**src/rtl/motor_cmd_scheduler_pkg.sv**
```systemverilog
// Shared types and sizes for the motor command scheduler slice.
package motor_sched_pkg;

  localparam int unsigned NUM_MOTORS = 6;
  localparam int unsigned POS_W      = 10;
  localparam int unsigned PW         = 16;

  typedef logic [2:0] motor_idx_t;

  typedef enum logic [1:0] {
    IDLE,
    CALC,
    ISSUE,
    WAIT_ACK
  } state_t;

endpackage

```
**src/rtl/motor_cmd_scheduler_if.sv**
```systemverilog
// Command input bus: one target coordinate per transfer, valid/ready handshake.
interface motor_cmd_scheduler_if;
  import motor_sched_pkg::*;

  logic                   cmd_valid;
  logic                   cmd_ready;
  motor_idx_t             cmd_motor;
  logic [POS_W-1:0]       cmd_value;

  modport master (output cmd_valid, output cmd_motor, output cmd_value, input cmd_ready);
  modport slave  (input cmd_valid, input cmd_motor, input cmd_value, output cmd_ready);

endinterface

```
**src/rtl/motor_cmd_scheduler_rr_arbiter6.sv**
```systemverilog
// Round-robin arbiter over the six channels; search starts one past the last grant.
module rr_arbiter6
  import motor_sched_pkg::*;
(
  input  logic [NUM_MOTORS-1:0] req,
  input  motor_idx_t            ptr,
  output motor_idx_t            gnt_idx,
  output logic                  gnt_vld
);

  // First requester found scanning ptr+1, ptr+2, ... modulo six
  always_comb begin
    int unsigned idx;
    idx     = 0;
    gnt_vld = 1'b0;
    gnt_idx = '0;
    for (int unsigned i = 1; i <= NUM_MOTORS; i++) begin
      idx = (32'(ptr) + i) % NUM_MOTORS;
      if (!gnt_vld && req[idx]) begin
        gnt_vld = 1'b1;
        gnt_idx = motor_idx_t'(idx);
      end
    end
  end

endmodule

```
**src/rtl/motor_cmd_scheduler.sv**
```systemverilog
// Holds one pending target per motor, dispatches round-robin, converts the move to
// a pulse count/direction and runs the start/busy handshake with each pulse generator.
// Optional build macro: SCHED_COALESCE_EN (always ready, latest target overwrites pending one).
module motor_cmd_scheduler
  import motor_sched_pkg::*;
#(
  parameter int unsigned STEPS_PER_UNIT = 4,
  parameter int unsigned ACK_TO         = 15
) (
  input  logic                     clk,
  input  logic                     rst_n,
  motor_cmd_scheduler_if.slave     cmd,
  input  logic [NUM_MOTORS-1:0]    init_done,
  input  logic                     lock,
  input  logic [NUM_MOTORS-1:0]    busy,
  output logic [NUM_MOTORS-1:0]    start,
  output logic [NUM_MOTORS*PW-1:0] pulse_num,
  output logic [NUM_MOTORS-1:0]    dir,
  output logic [NUM_MOTORS-1:0]    mf,
  output logic                     err_cmd,
  output logic [NUM_MOTORS-1:0]    err_ack
);

  localparam logic [31:0] PMAX = (32'd1 << PW) - 32'd1;
  localparam int unsigned TW   = $clog2(ACK_TO + 1);

  state_t                state, state_nxt;
  motor_idx_t            g, g_nxt, ptr, ptr_nxt;
  logic [TW-1:0]         timer, timer_nxt;
  logic [POS_W-1:0]      tgt;
  logic [NUM_MOTORS-1:0] slot_full;
  logic [POS_W-1:0]      slot_val [NUM_MOTORS];
  logic [POS_W-1:0]      last     [NUM_MOTORS];

  logic                  idx_ok, accept;
  logic [NUM_MOTORS-1:0] req;
  motor_idx_t            gnt_idx;
  logic                  gnt_vld;
  logic [POS_W-1:0]      cur_val, cur_last, delta;
  logic                  dir_c;
  logic [31:0]           prod;
  logic [PW-1:0]         pcount;
  logic                  clr_slot, latch, issue, ack_ok, ack_err;

  assign idx_ok = (cmd.cmd_motor < motor_idx_t'(NUM_MOTORS));
  assign accept = cmd.cmd_valid && cmd.cmd_ready;
  assign req    = slot_full & init_done & ~busy & ~err_ack;

  // Ready: backpressure per slot; illegal indices are always taken and dropped
  always_comb begin
`ifdef SCHED_COALESCE_EN
    cmd.cmd_ready = 1'b1;
`else
    cmd.cmd_ready = idx_ok ? !slot_full[cmd.cmd_motor] : 1'b1;
`endif
  end

  rr_arbiter6 u_arb (
    .req     (req),
    .ptr     (ptr),
    .gnt_idx (gnt_idx),
    .gnt_vld (gnt_vld)
  );

  // Move magnitude, direction and saturated pulse count for the granted motor
  always_comb begin
    cur_val  = slot_val[g];
    cur_last = last[g];
    dir_c    = (cur_val > cur_last);
    delta    = dir_c ? (cur_val - cur_last) : (cur_last - cur_val);
    prod     = 32'(delta) * STEPS_PER_UNIT;
    pcount   = (prod > PMAX) ? PW'(PMAX) : prod[PW-1:0];
  end

  // FSM state register
  always_ff @(posedge clk or negedge rst_n) begin
    if (!rst_n) begin
      state <= IDLE;
      g     <= '0;
      ptr   <= motor_idx_t'(NUM_MOTORS - 1);
      timer <= '0;
    end else begin
      state <= state_nxt;
      g     <= g_nxt;
      ptr   <= ptr_nxt;
      timer <= timer_nxt;
    end
  end

  // FSM next state and per-state control strobes
  always_comb begin
    state_nxt = state;
    g_nxt     = g;
    ptr_nxt   = ptr;
    timer_nxt = timer;
    start     = '0;
    clr_slot  = 1'b0;
    latch     = 1'b0;
    issue     = 1'b0;
    ack_ok    = 1'b0;
    ack_err   = 1'b0;
    case (state)
      IDLE: begin
        if (!lock && gnt_vld) begin
          g_nxt     = gnt_idx;
          ptr_nxt   = gnt_idx;
          state_nxt = CALC;
        end
      end
      CALC: begin
`ifdef SCHED_COALESCE_EN
        // Target is captured into tgt here, so the slot is freed now; a command
        // landing in CALC or ISSUE then stays pending as the next move.
        clr_slot = 1'b1;
`else
        clr_slot = (delta == '0);
`endif
        if (delta == '0) begin
          state_nxt = IDLE;
        end else begin
          latch     = 1'b1;
          state_nxt = ISSUE;
        end
      end
      ISSUE: begin
        start[g]  = 1'b1;
        issue     = 1'b1;
`ifndef SCHED_COALESCE_EN
        clr_slot  = 1'b1;
`endif
        timer_nxt = '0;
        state_nxt = WAIT_ACK;
      end
      WAIT_ACK: begin
        if (busy[g]) begin
          ack_ok    = 1'b1;
          state_nxt = IDLE;
        end else if (timer == TW'(ACK_TO)) begin
          ack_err   = 1'b1;
          state_nxt = IDLE;
        end else begin
          timer_nxt = timer + 1'b1;
        end
      end
      default: state_nxt = IDLE;
    endcase
  end

  // Pending-target slots: accept sets, dispatch clears
  always_ff @(posedge clk or negedge rst_n) begin
    if (!rst_n) begin
      slot_full <= '0;
      for (int unsigned i = 0; i < NUM_MOTORS; i++) slot_val[i] <= '0;
    end else begin
      for (int unsigned i = 0; i < NUM_MOTORS; i++) begin
`ifdef SCHED_COALESCE_EN
        if (accept && idx_ok && cmd.cmd_motor == motor_idx_t'(i)) begin
          slot_full[i] <= 1'b1;
          slot_val[i]  <= cmd.cmd_value;
        end else if (clr_slot && g == motor_idx_t'(i)) begin
          slot_full[i] <= 1'b0;
        end
`else
        if (clr_slot && g == motor_idx_t'(i)) begin
          slot_full[i] <= 1'b0;
        end else if (accept && idx_ok && cmd.cmd_motor == motor_idx_t'(i)) begin
          slot_full[i] <= 1'b1;
          slot_val[i]  <= cmd.cmd_value;
        end
`endif
      end
    end
  end

  // Per-motor outputs, last positions and error flags
  always_ff @(posedge clk or negedge rst_n) begin
    if (!rst_n) begin
      pulse_num <= '0;
      dir       <= '0;
      mf        <= '0;
      err_ack   <= '0;
      err_cmd   <= 1'b0;
      tgt       <= '0;
      for (int unsigned i = 0; i < NUM_MOTORS; i++) last[i] <= '0;
    end else begin
      err_cmd <= accept && !idx_ok;
      if (latch) begin
        pulse_num[32'(g)*PW +: PW] <= pcount;
        dir[g]                     <= dir_c;
        tgt                        <= cur_val;
      end
      if (issue)   mf[g]      <= 1'b1;
      if (ack_ok)  last[g]    <= tgt;
      if (ack_err) err_ack[g] <= 1'b1;
    end
  end

endmodule

```
**src/flat_wrapper.sv**
```systemverilog
// flat-port wrapper written by rule: the top's interface ports become plain ports
module motor_cmd_scheduler_flat import motor_sched_pkg::*;
#(
  parameter int unsigned STEPS_PER_UNIT = 4,
  parameter int unsigned ACK_TO         = 15
)
  (clk, rst_n, init_done, lock, busy, start, pulse_num, dir, mf, err_cmd, err_ack, cmd_cmd_valid, cmd_cmd_motor, cmd_cmd_value, cmd_cmd_ready);
  motor_cmd_scheduler_if cmd_i ();
  input  logic clk;
  input  logic rst_n;
  input  logic [NUM_MOTORS-1:0] init_done;
  input  logic lock;
  input  logic [NUM_MOTORS-1:0] busy;
  output logic [NUM_MOTORS-1:0] start;
  output logic [NUM_MOTORS*PW-1:0] pulse_num;
  output logic [NUM_MOTORS-1:0] dir;
  output logic [NUM_MOTORS-1:0] mf;
  output logic err_cmd;
  output logic [NUM_MOTORS-1:0] err_ack;
  input wire logic [$bits(cmd_i.cmd_valid)-1:0] cmd_cmd_valid;
  input wire logic [$bits(cmd_i.cmd_motor)-1:0] cmd_cmd_motor;
  input wire logic [$bits(cmd_i.cmd_value)-1:0] cmd_cmd_value;
  output wire logic [$bits(cmd_i.cmd_ready)-1:0] cmd_cmd_ready;
  assign cmd_i.cmd_valid = cmd_cmd_valid;
  assign cmd_i.cmd_motor = cmd_cmd_motor;
  assign cmd_i.cmd_value = cmd_cmd_value;
  assign cmd_cmd_ready = cmd_i.cmd_ready;
  motor_cmd_scheduler #(.STEPS_PER_UNIT(STEPS_PER_UNIT), .ACK_TO(ACK_TO)) u_core (.clk(clk), .rst_n(rst_n), .cmd(cmd_i), .init_done(init_done), .lock(lock), .busy(busy), .start(start), .pulse_num(pulse_num), .dir(dir), .mf(mf), .err_cmd(err_cmd), .err_ack(err_ack));
endmodule
```
**config.mk**
```make
export PLATFORM = ihp-sg13g2
export DESIGN_NAME = motor_cmd_scheduler_flat
export DESIGN_NICKNAME = d
export VERILOG_FILES = /design/src/rtl/motor_cmd_scheduler_pkg.sv /design/src/rtl/motor_cmd_scheduler_if.sv /design/src/rtl/motor_cmd_scheduler_rr_arbiter6.sv /design/src/rtl/motor_cmd_scheduler.sv /design/src/flat_wrapper.sv
export SDC_FILE = /design/constraint.sdc
export NUM_CORES = 1
export LEC_CHECK = 0
export BUFFER_PORTS_ARGS = -buffer_cell sg13g2_buf_2
export CELL_PAD_IN_SITES_DETAIL_PLACEMENT = 0
export CELL_PAD_IN_SITES_GLOBAL_PLACEMENT = 1
export CORE_MARGIN = 24
export CORE_UTILIZATION = 45
export DETAILED_ROUTE_END_ITERATION = 8
export HOLD_SLACK_MARGIN = 0.02
export PLACE_DENSITY_LB_ADDON = 0.2
export SLEW_MARGIN = 20
export SYNTH_ARGS = -nofsm -noshare
export SYNTH_HDL_FRONTEND = slang
export SYNTH_SLANG_ARGS = --single-unit
```
**constraint.sdc**
```tcl
create_clock -name clk -period 3.5 [get_ports clk]
set_clock_uncertainty 0.1 [all_clocks]
set_input_delay 0.35 -clock clk [delete_from_list [all_inputs] [get_ports clk]]
set_output_delay 0.35 -clock clk [all_outputs]
set_load 0.1 [all_outputs]
```
**ihp-sg13g2_excerpts/config.mk**
```make
# Excerpt of ihp-sg13g2/config.mk
# The design's config.mk overrides what is set with ?=.
export DONT_USE_CELLS += \
sg13g2_lgcp_1 \
sg13g2_sighold \
sg13g2_slgcp_1 \
sg13g2_dfrbp_2
export MIN_ROUTING_LAYER    ?= Metal2
export MAX_ROUTING_LAYER    ?= Metal5
```
**ihp-sg13g2_excerpts/tech.lef**
```lef
# Excerpt of ihp-sg13g2/lef/sg13g2_tech.lef
LAYER Metal1
  TYPE ROUTING ;
  DIRECTION HORIZONTAL ;
  PITCH 0.42 ;
  WIDTH 0.16 ;
END Metal1
LAYER Metal2
  TYPE ROUTING ;
  DIRECTION VERTICAL ;
  PITCH 0.48 ;
  WIDTH 0.20 ;
END Metal2
LAYER Metal3
  TYPE ROUTING ;
  DIRECTION HORIZONTAL ;
  PITCH 0.42 ;
  WIDTH 0.20 ;
END Metal3
LAYER Metal4
  TYPE ROUTING ;
  DIRECTION VERTICAL ;
  PITCH 0.48 ;
  WIDTH 0.20 ;
END Metal4
LAYER Metal5
  TYPE ROUTING ;
  DIRECTION HORIZONTAL ;
  PITCH 0.42 ;
  WIDTH 0.20 ;
END Metal5
# Excerpt of ihp-sg13g2/lef/sg13g2_stdcell.lef
SITE CoreSite
  CLASS CORE ;
  SIZE 0.48 BY 3.78 ;
END CoreSite
```
**ihp-sg13g2_excerpts/setRC.tcl**
```tcl
# Excerpt of ihp-sg13g2/setRC.tcl
# kohm/um and pF/um, for estimates until the routed wires are extracted.
set_layer_rc -layer Metal2 -resistance 2.53519E-03 -capacitance 1.69121E-04
set_layer_rc -layer Metal3 -resistance 1.54329E-03 -capacitance 1.82832E-04
set_layer_rc -layer Metal4 -resistance 6.31424E-04 -capacitance 1.66454E-04
set_layer_rc -layer Metal5 -resistance 6.84051E-04 -capacitance 8.57431E-05
set_wire_rc -signal -resistance 2.07259E-03 -capacitance 1.73072E-04
set_wire_rc -clock -resistance 2.48603E-03 -capacitance 1.44812E-04
```
**ihp-sg13g2_excerpts/cells.lib**
```liberty
/* Excerpt of the cell library that the flow read, with its values unchanged. Cells: for some kinds
   of gate, the type with the most instances after synthesis of run 1. Some cells of the worst setup
   path after layout of run 1 are included. Delay tables are given for some arcs of that path, cut
   to the rows and columns near its slews and loads. Where several tables fit an arc's edges, the
   slowest sets its delay; tables that set no delay on this path are left out. Further tables are
   examples, with their first few index points only. Other cells, attributes and tables are omitted.
   */
/* ihp-sg13g2/lib/sg13g2_stdcell_typ_1p20V_25C.lib */
library (sg13g2_stdcell_typ_1p20V_25C) {
  delay_model : table_lookup;
  capacitive_load_unit (1,pf);
  leakage_power_unit : "1pW";
  time_unit : "1ns";
  voltage_unit : "1V";
  input_threshold_pct_fall : 50;
  input_threshold_pct_rise : 50;
  nom_temperature : 25;
  nom_voltage : 1.2;
  output_threshold_pct_fall : 50;
  output_threshold_pct_rise : 50;
  slew_lower_threshold_pct_fall : 20;
  slew_lower_threshold_pct_rise : 20;
  slew_upper_threshold_pct_fall : 80;
  slew_upper_threshold_pct_rise : 80;
  operating_conditions (sg13g2_stdcell_typ_1p20V_25C) {
    process : 1;
    temperature : 25;
    voltage : 1.2;
  }
  lu_table_template (TIMING_DELAY_7x7ds1) {
    variable_1 : input_net_transition;
    variable_2 : total_output_net_capacitance;
  }
  power_lut_template (passive_POWER_7x1ds1) {
    variable_1 : input_transition_time;
  }
  cell (sg13g2_a21oi_1) {
    area : 9.072;
    pin (Y) {
      direction : "output";
      function : "!((A1*A2)+B1)";
      timing () {
        related_pin : "B1";
        timing_sense : negative_unate;
        timing_type : combinational;
        when : "(A1 * !A2)";
        cell_fall (TIMING_DELAY_7x7ds1) {
          index_1 ("0.0186, 0.0966");
          index_2 ("0.001, 0.0234");
          values ( \
            "0.0222611, 0.0743531", \
            "0.0440485, 0.120523" \
          );
        }
      }
    }
    pin (A1) {
      direction : "input";
      capacitance : 0.00301392;
    }
    pin (A2) {
      direction : "input";
      capacitance : 0.00304949;
    }
    pin (B1) {
      direction : "input";
      capacitance : 0.00287829;
    }
  }
  cell (sg13g2_and4_1) {
    area : 14.5152;
    pin (X) {
      direction : "output";
      function : "(A*B*C*D)";
      timing () {
        related_pin : "D";
        timing_sense : positive_unate;
        timing_type : combinational;
        cell_fall (TIMING_DELAY_7x7ds1) {
          index_1 ("0.0966, 0.174");
          index_2 ("0.001, 0.0234");
          values ( \
            "0.115428, 0.175677", \
            "0.143619, 0.205319" \
          );
        }
      }
    }
    pin (A) {
      direction : "input";
      capacitance : 0.00236977;
    }
    pin (B) {
      direction : "input";
      capacitance : 0.00249579;
    }
    pin (C) {
      direction : "input";
      capacitance : 0.00249119;
    }
    pin (D) {
      direction : "input";
      capacitance : 0.00249915;
    }
  }
  cell (sg13g2_buf_1) {
    area : 7.2576;
    cell_leakage_power : 110.317;
    pin (X) {
      direction : "output";
      function : "A";
      timing () {
        related_pin : "A";
        timing_sense : positive_unate;
        timing_type : combinational;
        cell_rise (TIMING_DELAY_7x7ds1) {
          index_1 ("0.0966, 0.174, 0.3294");
          index_2 ("0.001, 0.0234, 0.039, 0.0648, 0.108");
          values ( \
            "0.0829743, 0.149228, 0.192875, 0.26469, 0.385024", \
            "0.103788, 0.170779, 0.214343, 0.286279, 0.406452", \
            "0.132908, 0.202704, 0.246186, 0.317797, 0.437829" \
          );
        }
      }
    }
    pin (A) {
      direction : "input";
      capacitance : 0.00226339;
    }
  }
  cell (sg13g2_dfrbpq_1) {
    area : 48.9888;
    cell_leakage_power : 510.516;
    pin (Q) {
      direction : "output";
      function : "IQ";
      timing () {
        related_pin : "CLK";
        timing_sense : non_unate;
        timing_type : rising_edge;
        cell_rise (TIMING_DELAY_7x7ds1) {
          index_1 ("0.0186, 0.0966");
          index_2 ("0.001, 0.0234, 0.039");
          values ( \
            "0.156312, 0.221556, 0.264872", \
            "0.193883, 0.259702, 0.303134" \
          );
        }
      }
    }
    pin (CLK) {
      direction : "input";
      capacitance : 0.00276968;
      internal_power () {
        rise_power (passive_POWER_7x1ds1) {
          index_1 ("0.0186, 0.0966");
          values ( \
            "0.0110468, 0.0106605" \
          );
        }
      }
    }
    pin (D) {
      direction : "input";
      capacitance : 0.00141962;
    }
    pin (RESET_B) {
      direction : "input";
      capacitance : 0.00508666;
    }
    ff (IQ,IQN) {
      clear : "RESET_B'";
      clocked_on : "CLK";
      next_state : "D";
    }
  }
  cell (sg13g2_mux2_1) {
    area : 18.144;
    cell_leakage_power : 246.339;
    pin (X) {
      direction : "output";
      function : "(!S*A0)+(S*A1)";
    }
    pin (A0) {
      direction : "input";
      capacitance : 0.00278055;
    }
    pin (A1) {
      direction : "input";
      capacitance : 0.00288461;
    }
    pin (S) {
      direction : "input";
      capacitance : 0.00505031;
    }
  }
  cell (sg13g2_nand2_1) {
    area : 7.2576;
    cell_leakage_power : 81.2456;
    pin (Y) {
      direction : "output";
      function : "!(A*B)";
    }
    pin (A) {
      direction : "input";
      capacitance : 0.00288593;
    }
    pin (B) {
      direction : "input";
      capacitance : 0.00297812;
    }
  }
  cell (sg13g2_nand3_1) {
    area : 9.072;
    pin (Y) {
      direction : "output";
      function : "!(A*B*C)";
      timing () {
        related_pin : "B";
        timing_sense : negative_unate;
        timing_type : combinational;
        cell_fall (TIMING_DELAY_7x7ds1) {
          index_1 ("0.0966, 0.174, 0.3294");
          index_2 ("0.001, 0.0234, 0.039");
          values ( \
            "0.0793009, 0.223065, 0.316535", \
            "0.0964369, 0.254611, 0.349713", \
            "0.119542, 0.308527, 0.411013" \
          );
        }
      }
    }
    pin (A) {
      direction : "input";
      capacitance : 0.00287977;
    }
    pin (B) {
      direction : "input";
      capacitance : 0.00300949;
    }
    pin (C) {
      direction : "input";
      capacitance : 0.00297917;
    }
  }
  cell (sg13g2_o21ai_1) {
    area : 9.072;
    cell_leakage_power : 126.64;
    pin (Y) {
      direction : "output";
      function : "!((A1+A2)*B1)";
      timing () {
        related_pin : "A1";
        timing_sense : negative_unate;
        timing_type : combinational;
        cell_fall (TIMING_DELAY_7x7ds1) {
          index_1 ("0.3294, 0.6408");
          index_2 ("0.001, 0.0234");
          values ( \
            "0.11147, 0.254549", \
            "0.137592, 0.328458" \
          );
        }
      }
    }
    pin (A1) {
      direction : "input";
      capacitance : 0.00337155;
    }
    pin (A2) {
      direction : "input";
      capacitance : 0.0033406;
    }
    pin (B1) {
      direction : "input";
      capacitance : 0.00320963;
    }
  }
  cell (sg13g2_or2_1) {
    area : 9.072;
    pin (X) {
      direction : "output";
      function : "(A+B)";
      timing () {
        related_pin : "A";
        timing_sense : positive_unate;
        timing_type : combinational;
        cell_fall (TIMING_DELAY_7x7ds1) {
          index_1 ("0.0186, 0.0966, 0.174");
          index_2 ("0.001, 0.0234, 0.039");
          values ( \
            "0.0927283, 0.157376, 0.193404", \
            "0.122088, 0.187558, 0.223618", \
            "0.142595, 0.209748, 0.246085" \
          );
        }
      }
    }
    pin (A) {
      direction : "input";
      capacitance : 0.00246875;
    }
    pin (B) {
      direction : "input";
      capacitance : 0.00229712;
    }
  }
}
```
# Use of the excerpt's cells after synthesis of run 1
[synth_cell_usage]
columns = ["cell", "count", "area_um2"]
rows = [
  ["dfrbpq_1", 226, 11071.5],
  ["mux2_1", 192, 3483.6],
  ["nand2_1", 98, 711.2],
  ["buf_1", 90, 653.2],
  ["o21ai_1", 73, 662.3],
  ["a21oi_1", 66, 598.8],
  ["or2_1", 26, 235.9],
  ["nand3_1", 23, 208.7],
  ["and4_1", 4, 58.1],
  ["types not in the excerpt (31)", 386, 4326.9],
  ["total", 1184, 22010.1],
]

# Worst setup path after layout of run 1, arc by arc
# Extracted parasitics: loads include the wires, and delays are computed at the effective capacitance, not at the whole load.
[layout_launch]
path_type = "reg-to-reg"
launch_clock_arrival_ns = 0.2857
[layout_path_arcs]
columns = ["cell", "pins", "edges", "input_wire_delay_ns", "input_slew_ns", "load_cap_pF", "cell_delay_ns", "t_out_ns"]
rows = [
  ["dfrbpq_1", "CLK->Q", "rise->rise", 0.0000, 0.0253, 0.0349, 0.2564, 0.5421],
  ["buf_1", "A->X", "rise->rise", 0.0004, 0.1466, 0.0313, 0.1847, 0.7272],
  ["buf_1", "A->X", "rise->rise", 0.0009, 0.1337, 0.0383, 0.2007, 0.9288],
  ["buf_1", "A->X", "rise->rise", 0.0011, 0.1617, 0.0262, 0.1748, 1.1046],
  ["buf_1", "A->X", "rise->rise", 0.0004, 0.1133, 0.0193, 0.1416, 1.2466],
  ["a21oi_1", "B1->Y", "rise->fall", 0.0002, 0.0870, 0.0093, 0.0685, 1.3153],
  ["or2_1", "A->X", "fall->fall", 0.0001, 0.0734, 0.0047, 0.1240, 1.4394],
  ["a221oi_1", "A1->Y", "fall->rise", 0.0000, 0.0329, 0.0259, 0.3349, 1.7744],
  ["o21ai_1", "A1->Y", "rise->fall", 0.0006, 0.3758, 0.0126, 0.1933, 1.9683],
  ["and4_1", "D->X", "fall->fall", 0.0001, 0.1322, 0.0136, 0.1625, 2.1310],
  ["o21ai_1", "A1->Y", "fall->rise", 0.0003, 0.0555, 0.0152, 0.1808, 2.3121],
  ["a21o_1", "A1->X", "rise->rise", 0.0001, 0.1861, 0.0493, 0.2892, 2.6014],
  ["buf_1", "A->X", "rise->rise", 0.0004, 0.2072, 0.0442, 0.2353, 2.8372],
  ["buf_1", "A->X", "rise->rise", 0.0010, 0.1856, 0.0273, 0.1839, 3.0220],
  ["nand3_1", "B->Y", "rise->fall", 0.0001, 0.1178, 0.0040, 0.1039, 3.1260],
  ["a21oi_1", "A2->Y", "fall->rise", 0.0000, 0.0964, 0.0035, 0.0985, 3.2245],
  ["nand2b_1", "A_N->Y", "rise->rise", 0.0000, 0.0614, 0.0021, 0.0735, 3.2981],
]
[layout_path_end]
arrival_ns = 3.2981
required_time_ns = 3.5722
setup_slack_ns = 0.2741

==> results.yml, run 1 <==
run_status:
  outcome: "finished, final reports clean"
clocking:
  cts_tree: "done"
  clock_latency_ns: 0.29
  numCtsBuffers: 38
  clkTransAtPathRegs_ns: 0.03
  clock_sinks: 226
  clockBufferDepth: 3
  cts_setup_buffers: 0
  root_buffer: "buf_8"
  htree_levels: 3
  cts_hold_buf: 0
  ctsResizeCount: 0
sta:
  setup_viol: 0
  slew_viol_final: 0
  slew_headroom_pct: 79.0
  rsz0062_at_grt: "false"
  fin_setup_tns_ns: 0
  finalCritPeriodShare_pct: 92.2
  period_needed_ns: 3.23
  tightest_slew_ns: 0.526
  max_freq_mhz: 310
  drv_fanout: 0
  finalHoldViolCount: 0
drt:
  viasPerCell: 6.67
  vias: 9160
  wire_per_inst_um: 35.2
  drt_iter0_drc: 459
  drtPass1Iterations: 4
  postRouteAntennaNets: 0
  wirelength_um: 48300
  drc_errors: 0
setup_path:
  critPathCaptureType: "register"
  cp_common_cell: "buf_1"
  worst-path-max-fanout: 8
  startpoint_type: "register"
  crit_arrival_ns: 3.30
  crit_path_max_incr_delay_ns: 0.33
  critPathBufInv: 6
  critPathTopFamily: "compound AO/OA/AOI/OAI gates"
  cp.required_ns: 3.57
  critPathKind: "reg -> reg"
  path_cells: "buf_1 > buf_1 > buf_1 > buf_1 > a21oi_1 > or2_1 > a221oi_1 > o21ai_1 > and4_1 > o21ai_1 > a21o_1 > buf_1 > buf_1 > nand3_1 > a21oi_1 > nand2b_1"
  crit_slowest_cell: "a221oi_1"
floorplanning:
  fp-row-count: 57
  core-area_mm2: 0.0476
  fp.dieH_um: 269
  initial_utilization_pct: 46.3
  taps: 0
  io_pins: 151
  fp.dieW_um: 269
  dieArea_mm2: 0.0724
power:
  p_per_area_mw_per_mm2: 588
  p_leak_nw: 1590
  irDropWorstVdd_v: 0.0199
  power_mw: 14.6
placement:
  hpwlAfterDp_um: 38300
  gp_congestion: 0.560
  io_buffers: 114
logic_synthesis:
  synth_area_per_cell_um2: 18.6
  synth_top_area_share_pct: 50.3
  synth_warnings: 1
  synthCells: 1184
  syn_area_mm2: 0.0220
  ys_ff_latch: 226
  ys_seq_area_share_pct: 50.3
  synth-main-ff-cell: "dfrbpq_1"
  synthDistinctLibCells: 40
  synth.top_cells.by_area: "dfrbpq_1 (50%), mux2_1 (16%), nand2_1 (3.2%)"
  synth_area_leader_cell: "dfrbpq_1"
grt:
  overflow: 0
  grt_pass1_wl_um: 72100
  grt_max_degree: 9
  metal4_usage_pct: 0.0711
  grt_pass1_vias: 9660
  metal3_usage_pct: 14.6
  grtUsageTotal_pct: 8.62
  antenna_found_initial: 0
  grtUsagemetal2_pct: 20.4
  grt-busiest-layer: "Metal2"
flow_run:
  cap_viol_max_count: 0
final_layout:
  antenna_cells: 0
  drive_gt1_share_pct: 13.1
  area_growth_pct: 12.8
  layout.nets: 1401
worst_hold_path:
  hold_class: "in -> reg"
==> through the flow <==
stage                     worst slack [ns]  area (um2)  util, %  hold slack (ns)  std cells
after floorplan                       1.16       22300        -            0.170       1219
after global placement               0.344       23100     48.5            0.173       1330
after detailed placement             0.245       23100     48.5            0.177       1330
after CTS                            0.248       24800     52.1            0.145       1372
after global routing               0.00544       24800     52.2            0.153       1374
final                                0.274       24800     52.2            0.178       1374
==> worst register-to-register path, delay by kind of cell, from the launching register on <==
| family | cells | stage delay (ns) |
|---|---|---|
| buffers and inverters | 6 | 1.13 |
| AO/OA/AOI/OAI | 6 | 1.16 |
| AND/OR/NAND/NOR | 4 | 0.45 |
| flip-flops | 1 | 0.26 |
==> layer usage <==
metal | routed length [um] | part of all wire (%)
Metal5 | 28 | 0.058
Metal2 | 25000 | 52
Metal4 | 802 | 1.7
Metal3 | 22500 | 47
==> path summary, 6_finish.rpt <==
path                       slack [ns]                                to                             from  cells past startpoint
max                              0.27  u_core.pulse_num[58]$_DFFE_PN0P_          u_core.g[0]$_DFFE_PN0P_                     16
min                              0.18          u_core.err_cmd$_DFF_PN0_                    cmd_cmd_valid                      3
max reg2reg                      0.27  u_core.pulse_num[58]$_DFFE_PN0P_          u_core.g[0]$_DFFE_PN0P_                     16
min reg2reg                      0.18   u_core.pulse_num[2]$_DFFE_PN0P_  u_core.pulse_num[2]$_DFFE_PN0P_                      2
max in group asynchronous        2.15     u_core.err_ack[1]$_DFFE_PN0P_                            rst_n                      5
min in group asynchronous        0.22  u_core.pulse_num[23]$_DFFE_PN0P_                            rst_n                      1
==> power breakdown <==
part	switching, mW	internal, mW	total, mW
logic	4.38	2.41	6.79
clock network	0.784	1.56	2.34
registers	0.477	4.99	5.47
==> cell usage after synthesis (2+ instances only) <==
cell type / count
dfrbpq_1: 226
nand2_2: 2
nor4_1: 17
and4_1: 4
mux2_1: 192
and2_1: 24
nand2b_1: 53
nor2b_1: 28
o21ai_1: 73
nor2_1: 58
and3_1: 10
or2_1: 26
inv_1: 17
nand2_1: 98
buf_16: 2
nand3_1: 23
xor2_1: 3
a221oi_1: 28
buf_2: 24
mux4_1: 10
xnor2_1: 10
nor3_1: 25
a21oi_1: 66
buf_4: 7
a22oi_1: 11
a21o_1: 23
nand3b_1: 2
or3_1: 5
buf_1: 90
nand4_1: 10
buf_8: 8
==> state kept, by name, summed over array words and instances (netlist names) <==
name              count
u_core.last          60
u_core.pulse_num     60
u_core.slot_val      60
u_core.tgt           10
u_core.dir            6
u_core.err_ack        6
u_core.mf             6
u_core.slot_full      6
u_core.timer          4
u_core.ptr            3
u_core.g              2
u_core.state          2
u_core.err_cmd        1
==> final cells by class <==
cell class                 instances  area [um2]
inverter                          19         111
clock buffer                      42        1710
timing repair buffer             244        2110
multi-input combinational        807        9570
sequential                       226       11100
tie                               36         261
fill                            2597       22700
==> logic make-up (layout without fill, tap and decap cells) <==
| group | after synthesis | count (layout) | synth area share (%) |
|---|---|---|---|
| AND/OR/NAND/NOR | 390 | 390 | 15.5 |
| flip-flops | 226 | 226 | 50.3 |
| buffers and inverters | 150 | 305 | 6.19 |
| multiplexers | 202 | 202 | 17.6 |
| AO/OA/AOI/OAI | 202 | 202 | 9.51 |
| other | 1 | 36 | 0.0330 |
| XOR/XNOR | 13 | 13 | 0.857 |
==> cell usage in the layout (no fill, tap or decap), types with 2 or more instances in the layout <==
master,n
mux4_1,10
and4_1,4
inv_1,17
nor2_1,58
a221oi_1,28
and2_1,24
buf_8,16
mux2_1,192
nor4_1,17
or3_1,5
nand2_1,98
buf_16,33
xor2_1,3
and3_1,10
nor2b_1,28
a21o_1,23
nand2_2,2
xnor2_1,10
nand3b_1,2
o21ai_1,73
a22oi_1,11
nand4_1,10
nand2b_1,53
nand3_1,23
or2_1,26
buf_2,121
tielo,36
buf_1,115
nor3_1,25
dfrbpq_1,226
a21oi_1,66
No activity file was read; power rests on OpenSTA's default activity.
==> inputs of run 2 (changes only) <==
--- a/config.mk
+++ b/config.mk
@@ -8,6 +8,7 @@
 export BUFFER_PORTS_ARGS = -buffer_cell sg13g2_buf_2
 export CELL_PAD_IN_SITES_DETAIL_PLACEMENT = 0
 export CELL_PAD_IN_SITES_GLOBAL_PLACEMENT = 1
+export CORE_ASPECT_RATIO = 2
 export CORE_MARGIN = 24
 export CORE_UTILIZATION = 45
 export DETAILED_ROUTE_END_ITERATION = 8
==> run 2 against run 1 <==
First-iteration DRC count up 44%. Count of clock-buffer cells in the layout unchanged. Cell area up 0.44%. Non-clock buffer count up 1. Combinational power down 2%. Via count up 3.1%. Critical path type unchanged. Critical endpoint is now u_core.slot_val[34]$_DFFE_PN0P_. Largest cell class unchanged. Largest power group unchanged.
==> results.yml, run 2 (synthesized netlist as in run 1, its figures left out) <==
run_status:
  outcome: "finished, final reports clean"
sta:
  drv_fanout: 0
  finalHoldViolCount: 0
  slew_headroom_pct: 77.0
  max_freq_mhz: 307
  tightest_slew_ns: 0.576
  setup_viol: 0
  slew_viol_final: 0
  finalCritPeriodShare_pct: 93.1
  fin_setup_tns_ns: 0
  rsz0062_at_grt: "false"
  period_needed_ns: 3.26
placement:
  post-place-cells: 1331
  place_area_mm2: 0.0230
  gp_congestion: 0.534
  hpwlAfterDp_um: 40200
  io_buffers: 114
worst_hold_path:
  hold_class: "reg -> reg"
  min_to: "u_core.pulse_num[2]$_DFFE_PN0P_"
  whs_path_depth: 2
  min-delay-start: "u_core.pulse_num[2]$_DFFE_PN0P_"
setup_path:
  r2r_setup_slack_ns: 0.24
  critPathCaptureType: "register"
  reg2reg_to: "u_core.slot_val[34]$_DFFE_PN0P_"
  crit_arrival_ns: 3.30
  critPathKind: "reg -> reg"
  r2r_cells: 13
  startpoint_type: "register"
  crit_path_max_incr_delay_ns: 0.28
  critPathBufInv: 3
  reg2reg_from: "u_core.ptr[1]$_DFFE_PN0P_"
  cp_common_cell: "buf_1"
  critPathTopFamily: "compound AO/OA/AOI/OAI gates"
  path_cells: "buf_1 > buf_1 > nand2b_1 > a21oi_1 > o21ai_1 > a221oi_1 > nor4_1 > and4_1 > and2_1 > a21oi_1 > o21ai_1 > buf_1 > mux2_1"
  worst-path-max-fanout: 8
  cp.required_ns: 3.54
  crit_slowest_cell: "dfrbpq_1"
clocking:
  cts_tree: "done"
  clock_sinks: 226
  root_buffer: "buf_16"
  clkTransAtPathRegs_ns: 0.03
  clockBufferDepth: 3
  htree_levels: 3
  numCtsBuffers: 38
  clock_latency_ns: 0.26
drt:
  drc_errors: 0
  vias: 9445
  wirelength_um: 50200
  postRouteAntennaNets: 0
  drtPass1Iterations: 4
  wire_per_inst_um: 36.5
  drt_iter0_drc: 661
  viasPerCell: 6.87
final_layout:
  finalNonFillerCells: 1375
  layout_commonest_cell: "dfrbpq_1"
  top_regs: "u_core.last (60), u_core.pulse_num (60), u_core.slot_val (60)"
  antenna_cells: 0
  fin_area_mm2: 0.0249
  drive_gt1_share_pct: 12.8
  final_cell_mix: "dfrbpq_1 (226), mux2_1 (192), buf_2 (123), buf_1 (120), nand2_1 (98)"
  area_growth_pct: 13.3
  layout.nets: 1402
floorplanning:
  io_pins: 151
  taps: 0
  initial_utilization_pct: 45.5
  fp.dieH_um: 361
  dieArea_mm2: 0.0737
  fp-row-count: 82
  fp.dieW_um: 204
  core-area_mm2: 0.0484
grt:
  antenna_found_initial: 0
  grt_pass1_wl_um: 73500
  grtUsageTotal_pct: 8.90
  grt_max_degree: 9
  overflow: 0
  grt_pass1_vias: 9437
flow_run:
  cap_viol_max_count: 0
power:
  p_leak_nw: 1630
  p_per_area_mw_per_mm2: 589
  power_mw: 14.7
  irDropWorstVdd_v: 0.0248
==> run 2: worst min-delay path, stage by stage, from the launching register on <==
cell and delay (ns):
dfrbpq_1 0.18, nand2_1 0.04, o21ai_1 0.04
==> run 2: per-layer routing <==
metal	routed length [um]	global-route usage, %	vias to the layer above
Metal4	2540	0.424	2
Metal5	2	0	-
Metal3	19500	12.0	280
Metal1	-	-	4658
Metal2	28100	24.6	4505
==> run 2: timing repair <==
item,CTS,global route
resized for setup,0,1
endpoints found under the setup margin,0,6
setup buffers,0,2
hold buffers,0,0
==> run 2: worst max-delay path by stage <==
| stage | cells after the start | endpoint | from |
|---|---|---|---|
| 6_report | 13 | u_core.slot_val[34]$_DFFE_PN0P_ | u_core.ptr[1]$_DFFE_PN0P_ |
| 5_1_grt | 13 | u_core.slot_val[34]$_DFFE_PN0P_ | u_core.ptr[1]$_DFFE_PN0P_ |
| 3_3_place_gp | 13 | u_core.slot_val[33]$_DFFE_PN0P_ | u_core.ptr[1]$_DFFE_PN0P_ |
| 2_1_floorplan | 16 | u_core.pulse_num[38]$_DFFE_PN0P_ | u_core.ptr[1]$_DFFE_PN0P_ |
| 4_1_cts | 13 | u_core.slot_val[55]$_DFFE_PN0P_ | u_core.ptr[1]$_DFFE_PN0P_ |
| 3_5_place_dp | 13 | u_core.slot_val[56]$_DFFE_PN0P_ | u_core.ptr[1]$_DFFE_PN0P_ |
==> run 2: cell type report <==
type | count | area (um2)
clock buffers | 42 | 1910
flip-flops and latches | 226 | 11100
tie cells | 36 | 261
inverters | 19 | 111
repair buffers | 245 | 2020
multi-input cells | 807 | 9570
fillers | 2662 | 23400
==> run 2: stage by stage <==
stage	setup slack, ns	hold WS, ns	utilization [%]
global route	0.0142	0.197	51.6
CTS	0.275	0.185	51.5
finish	0.241	0.187	51.6
global placement	0.281	0.172	47.6
detailed placement	0.308	0.177	47.6
floorplan	1.16	0.170	-
==> run 2: power breakdown <==
group	switching (mW)	internal [mW]
combinational	4.41	2.27
clock	0.804	1.74
sequential	0.471	4.99
==> inputs of run 3 (changes only) <==
--- a/config.mk
+++ b/config.mk
@@ -5,12 +5,14 @@
 export SDC_FILE = /design/constraint.sdc
 export NUM_CORES = 1
 export LEC_CHECK = 0
+export ABC_AREA = 1
 export BUFFER_PORTS_ARGS = -buffer_cell sg13g2_buf_2
 export CELL_PAD_IN_SITES_DETAIL_PLACEMENT = 0
 export CELL_PAD_IN_SITES_GLOBAL_PLACEMENT = 1
 export CORE_ASPECT_RATIO = 2
 export CORE_MARGIN = 24
 export CORE_UTILIZATION = 45
+export CTS_BUF_LIST = sg13g2_buf_8
 export DETAILED_ROUTE_END_ITERATION = 8
 export HOLD_SLACK_MARGIN = 0.02
 export PLACE_DENSITY_LB_ADDON = 0.2
==> run 3 against run 2 <==
Hold slack hardly changed. Maximum frequency is 5.4% higher. Clock power is 40% lower. Wire length is 7.7% lower. Cell count is 11% higher. Critical endpoint is now u_core.slot_val[47]$_DFFE_PN0P_. Highest routed layer unchanged.
==> results.yml, run 3 <==
run_status:
  outcome: "finished, final reports clean"
floorplanning:
  dieArea_mm2: 0.0693
  taps: 0
  fp.dieW_um: 198
  io_pins: 151
  fp.dieH_um: 349
  initial_utilization_pct: 46.0
  core-area_mm2: 0.0443
  fp-row-count: 78
setup_path:
  cp.required_ns: 3.55
  cp-startpoint: "u_core.g[0]$_DFFE_PN0P_"
  critPathKind: "reg -> reg"
  worst-path-max-fanout: 8
  cp_common_cell: "nand2_1"
  crit_arrival_ns: 3.14
  critPathCaptureType: "register"
  crit_slowest_cell: "nand4_1"
  startpoint_type: "register"
  path_cells: "nand2_1 > inv_4 > buf_1 > buf_1 > nand2_1 > nand4_1 > nand2_1 > o21ai_1 > nand2_1 > nand2_1 > nor2_2 > nand4_1 > buf_4 > o21ai_1 > buf_2 > buf_1 > nand2_2 > nand4_1 > buf_2 > o21ai_1"
  crit_path_max_incr_delay_ns: 0.39
  reg2reg_from: "u_core.g[0]$_DFFE_PN0P_"
clocking:
  clock_sinks: 226
  clkTransAtPathRegs_ns: 0.04
  root_buffer: "buf_8"
  clock_latency_ns: 0.28
  cts_tree: "done"
  numCtsBuffers: 38
  clockBufferDepth: 3
  cts_hold_buf: 0
  htree_levels: 3
drt:
  drc_errors: 0
  wl_metal3_um: 18800
  viasPerCell: 6.22
  drtPass1Iterations: 5
  wl_metal4_um: 1470
  wl_metal2_um: 26100
  drt_iter0_drc: 572
  vias: 9533
  wire_per_inst_um: 30.3
  postRouteAntennaNets: 0
  wirelength_um: 46400
sta:
  fin_setup_tns_ns: 0
  slew_headroom_pct: 80.9
  tightest_slew_ns: 0.480
  period_needed_ns: 3.09
  rsz0062_at_grt: "false"
  finalCritPeriodShare_pct: 88.3
  holdWs_ns: 0.187
  finalHoldViolCount: 0
  setup_slack_ns: 0.409
  drv_fanout: 0
  max_freq_mhz: 324
  slew_viol_final: 0
  setup_viol: 0
worst_hold_path:
  min-delay-start: "u_core.slot_val[4]$_DFFE_PN0P_"
  hold_class: "reg -> reg"
logic_synthesis:
  synth_top_area_share_pct: 54.3
  synth.top_cells.by_area: "dfrbpq_1 (54%), nand2_1 (11%), o21ai_1 (7.9%)"
  synthCells: 1313
  ys_seq_area_share_pct: 54.3
  ys_ff_latch: 226
  synth_area_per_cell_um2: 15.5
  synthDistinctLibCells: 33
  synth_area_leader_cell: "dfrbpq_1"
  ys_top_cells_by_count: "nand2_1 (299), dfrbpq_1 (226), o21ai_1 (178)"
  synth-main-ff-cell: "dfrbpq_1"
  synth_warnings: 1
  syn_area_mm2: 0.0204
  synth_most_common_cell: "nand2_1"
power:
  switching_share_pct: 16.8
  p_per_area_mw_per_mm2: 247
  p_leak_nw: 1460
  power_switching_mw: 0.936
  irDropWorstVdd_v: 0.0144
  power_mw: 5.57
  intPower_mw: 4.63
  power_frac_clock_pct: 27.7
  seq_power_share_pct: 67.2
  pwr-share-comb_pct: 5.1
final_layout:
  final_util_pct: 50.8
  area_growth_pct: 10.4
  layout_commonest_cell: "nand2_1"
  finalNonFillerCells: 1532
  layout.nets: 1559
  final_cell_mix: "nand2_1 (299), dfrbpq_1 (226), o21ai_1 (178), nor2_1 (132), buf_2 (124)"
  antenna_cells: 0
  fin_area_mm2: 0.0225
  top_regs: "u_core.last (60), u_core.pulse_num (60), u_core.slot_val (60)"
  drive_gt1_share_pct: 13.6
placement:
  hpwlAfterDp_um: 37500
  io_buffers: 114
  post-place-cells: 1488
  place_area_mm2: 0.0215
  dp_slack_ns: 0.282
  gp_congestion: 0.551
grt:
  grtUsageTotal_pct: 8.89
  antenna_found_initial: 0
  grt_max_degree: 9
  overflow: 0
  grt_pass1_vias: 9431
  grt_pass1_wl_um: 69300
flow_run:
  cap_viol_max_count: 0
==> run 3: cell count changes after synthesis, moves of 18 or more <==
cell / change
nand2_1: +201
mux2_1: -186
o21ai_1: +105
nor2_1: +74
inv_1: +66
nand2b_1: -29
a21oi_1: +28
a221oi_1: -25
buf_1: -24
and2_1: -22
or2_1: -19
nand2_2: +18
==> run 3: path summary, 6_finish.rpt <==
check	to	slack [ns]	cells past startpoint
min in group asynchronous	u_core.slot_val[35]$_DFFE_PN0P_	0.28	1
max reg2reg	u_core.slot_val[47]$_DFFE_PN0P_	0.41	20
max in group asynchronous	u_core.pulse_num[90]$_DFFE_PN0P_	2.02	5
min reg2reg	u_core.slot_val[4]$_DFFE_PN0P_	0.19	2
max	u_core.slot_val[47]$_DFFE_PN0P_	0.41	20
min	u_core.slot_val[4]$_DFFE_PN0P_	0.19	2
==> run 3: cell type report <==
cell class,count,area (um2)
Fill cell,2639,21800
Sequential cell,226,11100
Multi-Input combinational cell,891,7610
Timing Repair Buffer,248,2060
Clock buffer,41,967
Inverter,89,510
Tie cell,36,261
Clock inverter,1,18.1
==> run 3: logic make-up after synthesis <==
family	after synthesis	share of synthesized area [%]
AOI/OAI and AO/OA	310	14.4
and+or+nand+nor	569	22.0
DFF	226	54.3
other	1	0.0356
buffers and inverters	195	8.27
muxes	6	0.534
xor gates and xnor gates	6	0.427
==> run 3: routing by layer <==
layer / track usage (%) / part of all wire [%] / vias to the layer above
Metal4: 0.101 / 3.2 / 2
Metal2: 24.3 / 56 / 4510
Metal5: 0 / 0.015 / -
Metal3: 12.4 / 41 / 192
Metal1: - / - / 4829
==> run 3: timing repair <==
item | in CTS | in global routing
setup buffers | 0 | 2
gates resized for setup | 0 | 0
endpoints found under the setup margin | 0 | 7
==> run 3: worst max-delay path, delay by kind of cell, from the launching register on <==
| family | cells | cell delay (ns) |
|---|---|---|
| buffers and inverters | 7 | 0.99 |
| and+or+nand+nor | 10 | 1.33 |
| AOI/OAI and AO/OA | 3 | 0.22 |
| DFF | 1 | 0.30 |
==> run 3: power by group through the flow <==
stage          sequential, mW  clock, mW  combinational, mW
4_1_cts                  3.74       1.56              0.281
2_1_floorplan            3.75          0              0.206
3_5_place_dp             3.78          0              0.280
3_3_place_gp             3.78          0              0.275
6_report                 3.74       1.54              0.282
5_1_grt                  3.75       1.66              0.311
